===== src/rtl/submarine_pkg.sv =====
// rtl/submarine_pkg.sv - shared constants, state encodings and helpers for the submarine game controller
package submarine_pkg;

    localparam int GRID_BITS  = 3;
    localparam int GRID_CELLS = 64;
    localparam int IDX_W      = 2 * GRID_BITS;

    localparam logic [1:0] BOARD_0 = 2'd0;
    localparam logic [1:0] BOARD_1 = 2'd1;
    localparam logic [1:0] BOARD_2 = 2'd2;
    localparam logic [1:0] BOARD_3 = 2'd3;

    localparam int STATE_W = 4;
    localparam logic [3:0] ST_IDLE      = 4'd0;
    localparam logic [3:0] ST_ENG_RST   = 4'd1;
    localparam logic [3:0] ST_READY     = 4'd2;
    localparam logic [3:0] ST_ISSUE     = 4'd3;
    localparam logic [3:0] ST_WAIT_ACK  = 4'd4;
    localparam logic [3:0] ST_WAIT_DONE = 4'd5;
    localparam logic [3:0] ST_CAPTURE   = 4'd6;
    localparam logic [3:0] ST_RESULT    = 4'd7;
    localparam logic [3:0] ST_OVER      = 4'd8;

    function automatic logic [IDX_W-1:0] cell_idx(input logic [GRID_BITS-1:0] x,
                                                  input logic [GRID_BITS-1:0] y);
        return {y, x};
    endfunction

endpackage


===== src/rtl/shot_bitmap.sv =====
// rtl/shot_bitmap.sv - 64-cell fired-shot map with clear, set and combinational test
module shot_bitmap
    import submarine_pkg::*;
(
    input  logic             clk,
    input  logic             rstn,
    input  logic             clr,
    input  logic             set_en,
    input  logic [IDX_W-1:0] set_idx,
    input  logic [IDX_W-1:0] test_idx,
    output logic             test_hit
);

    logic [GRID_CELLS-1:0] map_q;
    logic [GRID_CELLS-1:0] map_d;

    always_comb begin
        map_d = map_q;
        if (clr) begin
            map_d = '0;
        end else if (set_en) begin
            map_d[set_idx] = 1'b1;
        end
    end

    always_ff @(posedge clk) begin
        if (!rstn) begin
            map_q <= '0;
        end else begin
            map_q <= map_d;
        end
    end

    assign test_hit = map_q[test_idx];

endmodule


===== src/rtl/submarine_game_ctrl.sv =====
// rtl/submarine_game_ctrl.sv - shot sequencer and game manager in front of the submarine board engine
module submarine_game_ctrl
    import submarine_pkg::*;
#(
    parameter int MAX_SHOTS   = 40,
    parameter int ACK_TIMEOUT = 4,
    parameter int CNT_W       = 6
) (
    input  logic                 clk,
    input  logic                 rstn,
    input  logic                 start,
    input  logic [1:0]           board_sel,
    input  logic                 shot_valid,
    input  logic [GRID_BITS-1:0] shot_x,
    input  logic [GRID_BITS-1:0] shot_y,
    output logic                 shot_ready,
    output logic                 res_valid,
    output logic                 res_hit,
    output logic                 res_sink,
    output logic                 res_dup,
    output logic                 game_over,
    output logic                 game_won,
    output logic [CNT_W-1:0]     shots_used,
    output logic [CNT_W-1:0]     hits,
    output logic [3:0]           sinks,
    output logic                 eng_rstn,
    output logic [1:0]           eng_init_select,
    output logic                 eng_cord_valid,
    output logic [GRID_BITS-1:0] eng_x,
    output logic [GRID_BITS-1:0] eng_y,
    input  logic                 eng_busy,
    input  logic                 eng_hit,
    input  logic                 eng_sink,
    input  logic                 eng_done
);

    localparam int TO_W = (ACK_TIMEOUT < 1) ? 1 : $clog2(ACK_TIMEOUT + 1);

    logic [STATE_W-1:0]   state_q, state_d;
    logic [GRID_BITS-1:0] ex_q, ex_d, ey_q, ey_d;
    logic [1:0]           sel_q, sel_d;
    logic                 res_hit_q, res_hit_d, res_sink_q, res_sink_d, res_dup_q, res_dup_d;
    logic                 done_q, done_d, over_q, over_d, won_q, won_d;
    logic [CNT_W-1:0]     shots_q, shots_d, hits_q, hits_d;
    logic [3:0]           sinks_q, sinks_d;
    logic [TO_W-1:0]      to_q, to_d;
    logic                 bm_clr, bm_set, bm_dup;

    shot_bitmap u_bitmap (
        .clk      (clk),
        .rstn     (rstn),
        .clr      (bm_clr),
        .set_en   (bm_set),
        .set_idx  (cell_idx(ex_q, ey_q)),
        .test_idx (cell_idx(shot_x, shot_y)),
        .test_hit (bm_dup)
    );

    assign bm_clr = (state_q == ST_ENG_RST);
    assign bm_set = (state_q == ST_ISSUE);

    always_comb begin
        state_d    = state_q;
        ex_d       = ex_q;
        ey_d       = ey_q;
        sel_d      = sel_q;
        res_hit_d  = res_hit_q;
        res_sink_d = res_sink_q;
        res_dup_d  = res_dup_q;
        done_d     = done_q;
        over_d     = over_q;
        won_d      = won_q;
        shots_d    = shots_q;
        hits_d     = hits_q;
        sinks_d    = sinks_q;
        to_d       = to_q;

        // start overrides everything, including an in-flight shot and a same-cycle accept
        if (start) begin
            state_d = ST_ENG_RST;
            sel_d   = board_sel;
        end else begin
            case (state_q)
                ST_IDLE: ;
                ST_ENG_RST: begin
                    shots_d = '0;
                    hits_d  = '0;
                    sinks_d = '0;
                    over_d  = 1'b0;
                    won_d   = 1'b0;
                    done_d  = 1'b0;
                    to_d    = '0;
                    state_d = ST_READY;
                end
                ST_READY: begin
                    if (shot_valid) begin
                        res_dup_d = bm_dup;
                        if (bm_dup) begin
                            // repeats skip the engine but pass through CAPTURE to keep a 2-cycle result
                            res_hit_d  = 1'b0;
                            res_sink_d = 1'b0;
                            state_d    = ST_CAPTURE;
                        end else begin
                            ex_d    = shot_x;
                            ey_d    = shot_y;
                            state_d = ST_ISSUE;
                        end
                    end
                end
                ST_ISSUE: begin
                    if (shots_q != '1) shots_d = shots_q + 1'b1;
                    to_d    = '0;
                    state_d = ST_WAIT_ACK;
                end
                ST_WAIT_ACK: begin
                    if (eng_busy) begin
                        state_d = ST_WAIT_DONE;
                    end else if (to_q == TO_W'(ACK_TIMEOUT)) begin
                        state_d = ST_CAPTURE;
                    end else begin
                        to_d = to_q + 1'b1;
                    end
                end
                ST_WAIT_DONE: begin
                    if (!eng_busy) state_d = ST_CAPTURE;
                end
                ST_CAPTURE: begin
                    if (res_dup_q) begin
                        done_d = 1'b0;
                    end else begin
                        res_hit_d  = eng_hit;
                        res_sink_d = eng_sink;
                        done_d     = eng_done;
                        if (eng_hit && hits_q != '1) hits_d = hits_q + 1'b1;
                        if (eng_sink && sinks_q != 4'hf) sinks_d = sinks_q + 1'b1;
                    end
                    state_d = ST_RESULT;
                end
                ST_RESULT: begin
                    if (done_q) begin
                        over_d  = 1'b1;
                        won_d   = 1'b1;
                        state_d = ST_OVER;
                    end else if (shots_q == CNT_W'(MAX_SHOTS)) begin
                        over_d  = 1'b1;
                        won_d   = 1'b0;
                        state_d = ST_OVER;
                    end else begin
                        state_d = ST_READY;
                    end
                end
                ST_OVER: ;
                default: state_d = ST_IDLE;
            endcase
        end
    end

    always_ff @(posedge clk) begin
        if (!rstn) begin
            state_q    <= ST_IDLE;
            ex_q       <= '0;
            ey_q       <= '0;
            sel_q      <= '0;
            res_hit_q  <= 1'b0;
            res_sink_q <= 1'b0;
            res_dup_q  <= 1'b0;
            done_q     <= 1'b0;
            over_q     <= 1'b0;
            won_q      <= 1'b0;
            shots_q    <= '0;
            hits_q     <= '0;
            sinks_q    <= '0;
            to_q       <= '0;
        end else begin
            state_q    <= state_d;
            ex_q       <= ex_d;
            ey_q       <= ey_d;
            sel_q      <= sel_d;
            res_hit_q  <= res_hit_d;
            res_sink_q <= res_sink_d;
            res_dup_q  <= res_dup_d;
            done_q     <= done_d;
            over_q     <= over_d;
            won_q      <= won_d;
            shots_q    <= shots_d;
            hits_q     <= hits_d;
            sinks_q    <= sinks_d;
            to_q       <= to_d;
        end
    end

    assign shot_ready      = (state_q == ST_READY);
    assign res_valid       = (state_q == ST_RESULT);
    assign res_hit         = res_hit_q;
    assign res_sink        = res_sink_q;
    assign res_dup         = res_dup_q;
    assign game_over       = over_q;
    assign game_won        = won_q;
    assign shots_used      = shots_q;
    assign hits            = hits_q;
    assign sinks           = sinks_q;
    assign eng_rstn        = (state_q != ST_IDLE) && (state_q != ST_ENG_RST);
    assign eng_init_select = sel_q;
    assign eng_cord_valid  = (state_q == ST_ISSUE);
    assign eng_x           = ex_q;
    assign eng_y           = ey_q;

endmodule


===== config.mk =====
export PLATFORM = ihp-sg13g2
export DESIGN_NAME = submarine_game_ctrl
export DESIGN_NICKNAME = d
export VERILOG_FILES = /design/src/rtl/submarine_pkg.sv /design/src/rtl/shot_bitmap.sv /design/src/rtl/submarine_game_ctrl.sv
export SDC_FILE = /design/constraint.sdc
export NUM_CORES = 1
export LEC_CHECK = 0
export ABC_CLOCK_PERIOD_IN_PS = 3400
export BUFFER_PORTS_ARGS = -buffer_cell sg13g2_buf_2
export CAP_MARGIN = 20
export CELL_PAD_IN_SITES_DETAIL_PLACEMENT = 0
export CELL_PAD_IN_SITES_GLOBAL_PLACEMENT = 1
export CORE_ASPECT_RATIO = 0.6
export CORE_MARGIN = 24
export CORE_UTILIZATION = 40
export DETAILED_ROUTE_END_ITERATION = 8
export HOLD_SLACK_MARGIN = 0.02
export PLACE_DENSITY = 0.78
export SETUP_SLACK_MARGIN = 0.05
export SLEW_MARGIN = 10
export SYNTH_ARGS = -nofsm -noshare
export SYNTH_HDL_FRONTEND = slang
export SYNTH_SLANG_ARGS = --single-unit

===== constraint.sdc =====
create_clock -name clk -period 3.4 [get_ports clk]
set_input_delay 0.17 -clock clk [delete_from_list [all_inputs] [get_ports clk]]
set_output_delay 0.17 -clock clk [all_outputs]
set_load 0.01 [all_outputs]

==> results of run 1 <==
==> placed cells by master (no fill, tap or decap), types with 14 or more instances in the layout <==
| master | count |
|---|---|
| dfrbpq_1 | 101 |
| mux2_1 | 15 |
| nor2_1 | 98 |
| a21oi_1 | 92 |
| inv_1 | 26 |
| and2_1 | 14 |
| buf_16 | 16 |
| nand3_1 | 17 |
| nor3_1 | 14 |
| o21ai_1 | 14 |
| tiehi | 101 |
| buf_1 | 27 |
| nand2_1 | 25 |
| mux4_1 | 15 |
| buf_2 | 48 |
==> final cells by class <==
type	count	area share [%]
Tie cell	101	6.51
Timing Repair Buffer	76	5.75
Inverter	20	1.05
Multi-Input combinational cell	376	35.6
Clock inverter	11	0.532
Sequential cell	101	43.9
Clock buffer	17	6.65
==> cell families (layout without fill, tap and decap cells) <==
group | Yosys count | in the layout
simple gates | 215 | 215
compound gates | 117 | 117
flops | 101 | 101
buf+inv | 54 | 124
mux | 34 | 34
xor+xnor | 10 | 10
other cells | 1 | 101
==> metal layers <==
metal,global-route usage [%],vias up,part of all wire [%]
Metal5,0,-,0
Metal4,0.0313,0,0.73
Metal3,11.3,46,48
Metal2,14.9,1875,51
Metal1,-,2153,-
==> path summary, 6_finish.rpt <==
kind | startpoint | endpoint | slack [ns]
setup / recovery | state_q[3] | u_bitmap.map_q[16] | 1.57
hold / removal | board_sel[0] | eng_init_select[0] | 0.05
setup reg to reg | state_q[3] | u_bitmap.map_q[16] | 1.57
hold reg to reg | u_bitmap.map_q[63] | u_bitmap.map_q[63] | 0.28
==> power groups by stage <==
stage / registers, mW / logic [mW] / clock network (mW)
2_1_floorplan: 1.63 / 0.0955 / 0
3_3_place_gp: 1.63 / 0.116 / 0
3_5_place_dp: 1.63 / 0.117 / 0
4_1_cts: 1.62 / 0.118 / 1.10
5_1_grt: 1.62 / 0.133 / 1.15
6_report: 1.62 / 0.122 / 1.08
==> stage by stage <==
step | hold slack [ns] | setup slack [ns] | total power [mW] | cell area (um^2)
finish | 0.0514 | 1.57 | 2.82 | 11300
global route | 0.0394 | 1.40 | 2.90 | 11300
CTS | 0.0223 | 1.59 | 2.83 | 11200
detailed placement | 0.276 | 1.43 | 1.75 | 10400
global placement | 0.273 | 1.50 | 1.75 | 10400
floorplan | 0.261 | 2.00 | 1.73 | 10200
==> flip-flops by register name, indices dropped and copies added, names as in the netlist <==
name,flops
u_bitmap.map_q,64
hits,6
shots_used,6
sinks,4
state_q,4
eng_x,3
eng_y,3
to_q,3
eng_init_select,2
done_q,1
game_over,1
game_won,1
res_dup,1
res_hit,1
res_sink,1
==> critical path, cell delays in order, from the launching register on <==
cell and delay (ns):
dfrbpq_1 0.24, nor2_1 0.16, and2_1 0.23, nand2_1 0.18
nand2_1 0.18, buf_1 0.16, buf_1 0.17, buf_1 0.18
buf_1 0.15, nor2_1 0.06
==> repair_timing <==
action                    CTS  global route
hold endpoints to repair    0             1
setup buffers               0             0
hold buffers                0             1
==> key figures, run 1 <==
Logic synthesis
  • Register bit count reported by yosys: 101
  • Compound-Gate Fraction of Synth Area: 11.6%
  • Count leader, synth: dfrbpq_1
  • XOR/XNOR share of the synthesized area: 1.53%
  • Synthesized area per cell: between 15 and 20 um^2
  • Area leader, netlist: dfrbpq_1
  • Yosys top cell area share: 52.1%
  • Most used DFF post-synth: dfrbpq_1
  • Synth cell count leaders: dfrbpq_1 (101), nor2_1 (98), a21oi_1 (92)
  • Synthesis Warnings: 1
  • Syn Inst Count: 532
  • Cell variety after synth: 37
  • Largest family of logic cells by synthesized area: simple AND/OR/NAND/NOR gates
  • Mapped Area: roughly 9500 um^2
  • Simple-Gate Fraction of Synth Area: between 15 and 20%
  • Seq/Total Area, Yosys: 52.1%
  • Top cells by area, synth: dfrbpq_1 (52%), a21oi_1 (8.8%), nor2_1 (7.5%)
  • Post-synthesis mux area share: 9.72%

Cells and area
  • Filler cells: 1308
  • Post-route insts no fill: 702
  • Sequential cell area: 4950 um^2
  • Layout net count: 709
  • Multi-input gate area: 4010 um^2
  • Share of cells above drive strength 1: around an eighth
  • Area Growth Syn to Fin: 18.6%
  • Final core occ: 50.0%
  • Ant diodes: 0

Power and ir drop
  • PwrDens: 250 nW/um^2
  • Int Power: 2.37 mW
  • Leakage: 754 nW
  • Switching fraction of total power: 15.8%
  • Clock power frac: 38.4%
  • Maximum vdd drop: 0.00296 V
  • Comb power frac: 4.3%
  • Reg power frac: roughly 57%
  • Net Sw Power: about 450 uW

Detailed routing
  • DR vias/cell: 5.80
  • Metal4 WL: about 140 um
  • Via Count: 4074
  • Metal3 Wirelength: around 9.4 mm
  • Initial DRC Count: 169
  • ANT nets after route: 0
  • Final wirelength: 19.7 mm
  • Post-route Metal2 wirelength: 10.1 mm
  • DR pass1 iterations: 4
  • Drc violations: 0
  • Drt wl/cell: between 20 and 30 um

Timing
  • Pins over their fanout limit: 1
  • Final setup TNS: 0 ns
  • Fin crit period: 1.83 ns
  • Setup Viol. Count Final: 0
  • Max-slew headroom: between 70 and 80%
  • RSZ-0062 raised after global routing: no
  • Final period util: a little over half
  • Endpoints failing hold: 0
  • Setup Skew: between 0.004 and 0.005 ns
  • F_max: 545 MHz
  • Worst slew pin tran: 0.561 ns
  • Slew Limit Fails: 0

Floorplanning
  • Tapcells inserted: 0
  • Die width: around 250 um
  • Die footprint: roughly 41000 um^2
  • Initial core utilization: 42.2%
  • CORE AREA: 22500 um^2
  • Core Rows: 30
  • IO Count: 49
  • Height of the die: 167 um

Setup path
  • Max FO, Critical Path: 8
  • CP arrival: 2.01 ns
  • R2R cell count: 9
  • Worst setup SP type: register
  • WS Path Type: register to register
  • Crit. End Element: register
  • Worst Path Required: roughly 3.6 ns

Global route
  • Grt total ovfl: 0
  • Largest net degree at the start of global routing: 17
  • Total GRT Usage: 6.46%
  • Vias in the first global route: 4315
  • First-pass GRT wire length: 30.6 mm
  • Antenna violations before repair: 0

Clocking
  • CTS Sinks: 101
  • CTS Buffer Depth: 2
  • CTS Root Buffer Type: buf_8
  • CTS clk-pin slew, worst paths: 0.03 ns
  • Num CTS Buffers: 17
  • H-tree depth reported by CTS: 4
  • Post-cts sizing count: 0
  • TritonCTS clock tree: built
  • Worst skew pair latency: 0.30 ns

Placed design
  • DP Cell Count: 673
  • IO buf count: 48
  • GPL Wtd Cong: between 0.4 and 0.5
  • DP Wirelength: 15.6 mm

Flow run
  • Max Cap Viol: 0

Min path
  • Worst hold path class: input port to register
  • WHS Path Cells: 3

Status
  • Failing checks: max-fanout violations
  • Status: finished with violations
(Power assumes the default switching activity.)
==> run 2, diff against run 1 <==
ABC_AREA = 1   (was unset)
ABC_CLOCK_PERIOD_IN_PS = 1500   (was 3400)
PLACE_DENSITY = 0.83   (was 0.78)
clock period = 1.5 ns   (was 3.4 ns; I/O delays follow)
==> key figures, run 2 <==
Global route
  • First-pass GRT wire length: around 33 mm
  • Largest net degree at the start of global routing: 17
  • Total GRT Usage: 6.76%
  • Grt total ovfl: 0
  • Vias in the first global route: 4920
  • Antenna violations before repair: 0

Cells and area
  • Largest reg by FF count: u_bitmap.map_q
  • Post-route cell area: 12000 um^2
  • Most common cell after layout, fill and taps aside: a21oi_1
  • Layout net count: slightly below 900
  • Most frequent cells in the layout: a21oi_1 (103), tiehi (101), dfrbpq_1 (99)
  • Area Growth Syn to Fin: 23.8%
  • Ant diodes: 0
  • Share of cells above drive strength 1: 14.5%
  • Max reg flops: 64

Timing
  • Pins over their fanout limit: 1
  • Final period util: 92.9%
  • Slew Limit Fails: 0
  • Max-slew headroom: 83.6%
  • F_max: 717 MHz
  • Worst slew pin tran: 0.411 ns
  • Final setup TNS: 0 ns
  • Setup Viol. Count Final: 0
  • RSZ-0062 raised after global routing: yes
  • Endpoints failing hold: 0
  • Fin crit period: 1.39 ns
  • Setup Skew: 0.00783 ns

Power and ir drop
  • Total power: between 6 and 7 mW
  • Reg power frac: about 57%
  • PwrDens: roughly 540 nW/um^2
  • Leakage: 775 nW
  • Net Sw Power: approximately 1.1 mW
  • Int Power: 5.41 mW
  • Maximum vdd drop: 0.0145 V
  • Comb power frac: 5.1%
  • Clock power frac: 37.9%
  • Switching fraction of total power: 16.4%

Logic synthesis
  • Register bit count reported by yosys: 101
  • Syn Inst Count: between 600 and 700
  • Most used DFF post-synth: dfrbpq_1
  • Yosys top cell area share: about half
  • Top cells by area, synth: dfrbpq_1 (51%), a21oi_1 (9.7%), nand2_1 (6.8%)
  • Mapped Area: roughly 9700 um^2
  • Cell variety after synth: 33
  • Count leader, synth: a21oi_1
  • Synth cell count leaders: a21oi_1 (103), dfrbpq_1 (101), nand2_1 (91)
  • Synthesis Warnings: 1
  • Seq/Total Area, Yosys: between 50% and 60%
  • Area leader, netlist: dfrbpq_1
  • Synthesized area per cell: 14.9 um^2

Status
  • Status: finished with violations
  • Failing checks: max-fanout violations

Setup path
  • Worst Path Required: 1.67 ns
  • Cell repeated most along the worst path: nor2_2
  • CP Buf/Inv Count: 3
  • CP arrival: 1.56 ns
  • Crit path max-delay cell type: dfrbpq_2
  • Crit. End Element: register
  • Worst path cell trace: nor2_2, inv_2, nor2_2, inv_4, nor2_2, o21ai_1, a21oi_2, nand2_2, inv_2, and3_2, and2_2, nor2_2, nor3_2
  • WS Path Type: register to register
  • Max FO, Critical Path: 4
  • Worst setup SP type: register
  • CP delay by family, top: simple AND/OR/NAND/NOR gates
  • Max stage delay on crit path: 0.20 ns

Min path
  • Worst hold path class: input port to register

Floorplanning
  • Die width: 249 um
  • Core Rows: 31
  • CORE AREA: 23500 um^2
  • Tapcells inserted: 0
  • Height of the die: 168 um
  • IO Count: 49
  • Initial core utilization: 41.1%
  • Die footprint: between 40000 and 50000 um^2

Clocking
  • TritonCTS clock tree: built
  • Worst skew pair latency: around 0.30 ns
  • CTS clk-pin slew, worst paths: 0.03 ns
  • CTS Buffer Depth: 2
  • Num CTS Buffers: 17
  • H-tree depth reported by CTS: 4
  • CTS Sinks: between 100 and 150
  • CTS Root Buffer Type: buf_8

Placed design
  • IO buf count: 48
  • Placed cell area: 11000 um^2
  • DP Wirelength: 16.6 mm
  • GPL Wtd Cong: ~0.5

Detailed routing
  • Via Count: around 4700
  • Drt wl/cell: 24.0 um
  • Final wirelength: 20.8 mm
  • ANT nets after route: 0
  • DR pass1 iterations: 4
  • Initial DRC Count: 193
  • Drc violations: 0
  • DR vias/cell: 5.45

Flow run
  • Max Cap Viol: 0
==> run 2: cell count changes in the layout (fill, tap and decap cells not counted), moves of 15 or more <==
cell,change
buf_2,+16
inv_1,+57
mux2_1,-15
mux4_1,-15
nand2_1,+66
nand3_1,+41
nor2_1,-34
==> run 2: area by class of cell <==
| cell class | instances | area [um^2] |
|---|---|---|
| fill | 1382 | 11500 |
| sequential | 101 | 4950 |
| multi-input combinational | 432 | 3800 |
| timing repair buffer | 121 | 1200 |
| clock buffer | 17 | 749 |
| tie | 101 | 733 |
| inverter | 83 | 486 |
| clock inverter | 11 | 59.9 |
==> run 2: metal layers <==
layer | GRT usage [%] | wire [um] | up-vias
Metal1 | - | - | 2515
Metal2 | 15.2 | 10200 | 2130
Metal3 | 12.0 | 10200 | 76
Metal4 | 0.0830 | 387 | 0
Metal5 | 0 | 0 | -
==> run 2: worst min-delay path, stage by stage <==
cell,delay (ns)
buf_2,0.10
o21ai_1,0.10
a21oi_1,0.03
==> run 2: timing repair <==
item	in CTS	in global routing
gates resized for setup	0	6
hold buffers	8	0
hold endpoints to repair	5	0
setup buffers	0	12
setup endpoints to repair	0	34
==> run 2: final timing paths <==
check	slack (ns)	endpoint	startpoint	cells past startpoint
worst max register to register	0.11	hits[3]	state_q[3]	13
worst min register to register	0.28	u_bitmap.map_q[8]	u_bitmap.map_q[8]	2
worst min-delay path	0.05	eng_y[1]	shot_y[1]	3
worst max-delay path	0.11	hits[3]	state_q[3]	13
==> run 2: stage by stage <==
stage          worst slack (ns)  instances  utilization (%)  hold slack [ns]
3_3_place_gp             0.0802        819             46.6            0.248
2_1_floorplan             0.270        748                -            0.174
5_1_grt                 -0.0218        866             50.9           0.0323
3_5_place_dp             0.0465        819             46.6            0.244
6_report                  0.106        866             50.9           0.0463
4_1_cts                  0.0732        855             50.6           0.0210
==> run 2: cell families (layout without fill, tap and decap cells) <==
logic type             count (synthesis)  after routing  synth area share (%)
buffers and inverters                114            232                  9.49
flip-flops                           101            101                  51.1
other                                  1            101                0.0750
AND/OR/NAND/NOR                      295            295                  26.1
AO/OA/AOI/OAI                        137            137                  13.2
==> run 2: power by group through the flow <==
stage	registers, mW	clock network [mW]	logic [mW]
after floorplan	3.71	0	0.216
after global placement	3.72	0	0.306
after detailed placement	3.72	0	0.310
after CTS	3.68	2.48	0.324
after global routing	3.68	2.58	0.375
final	3.68	2.45	0.332
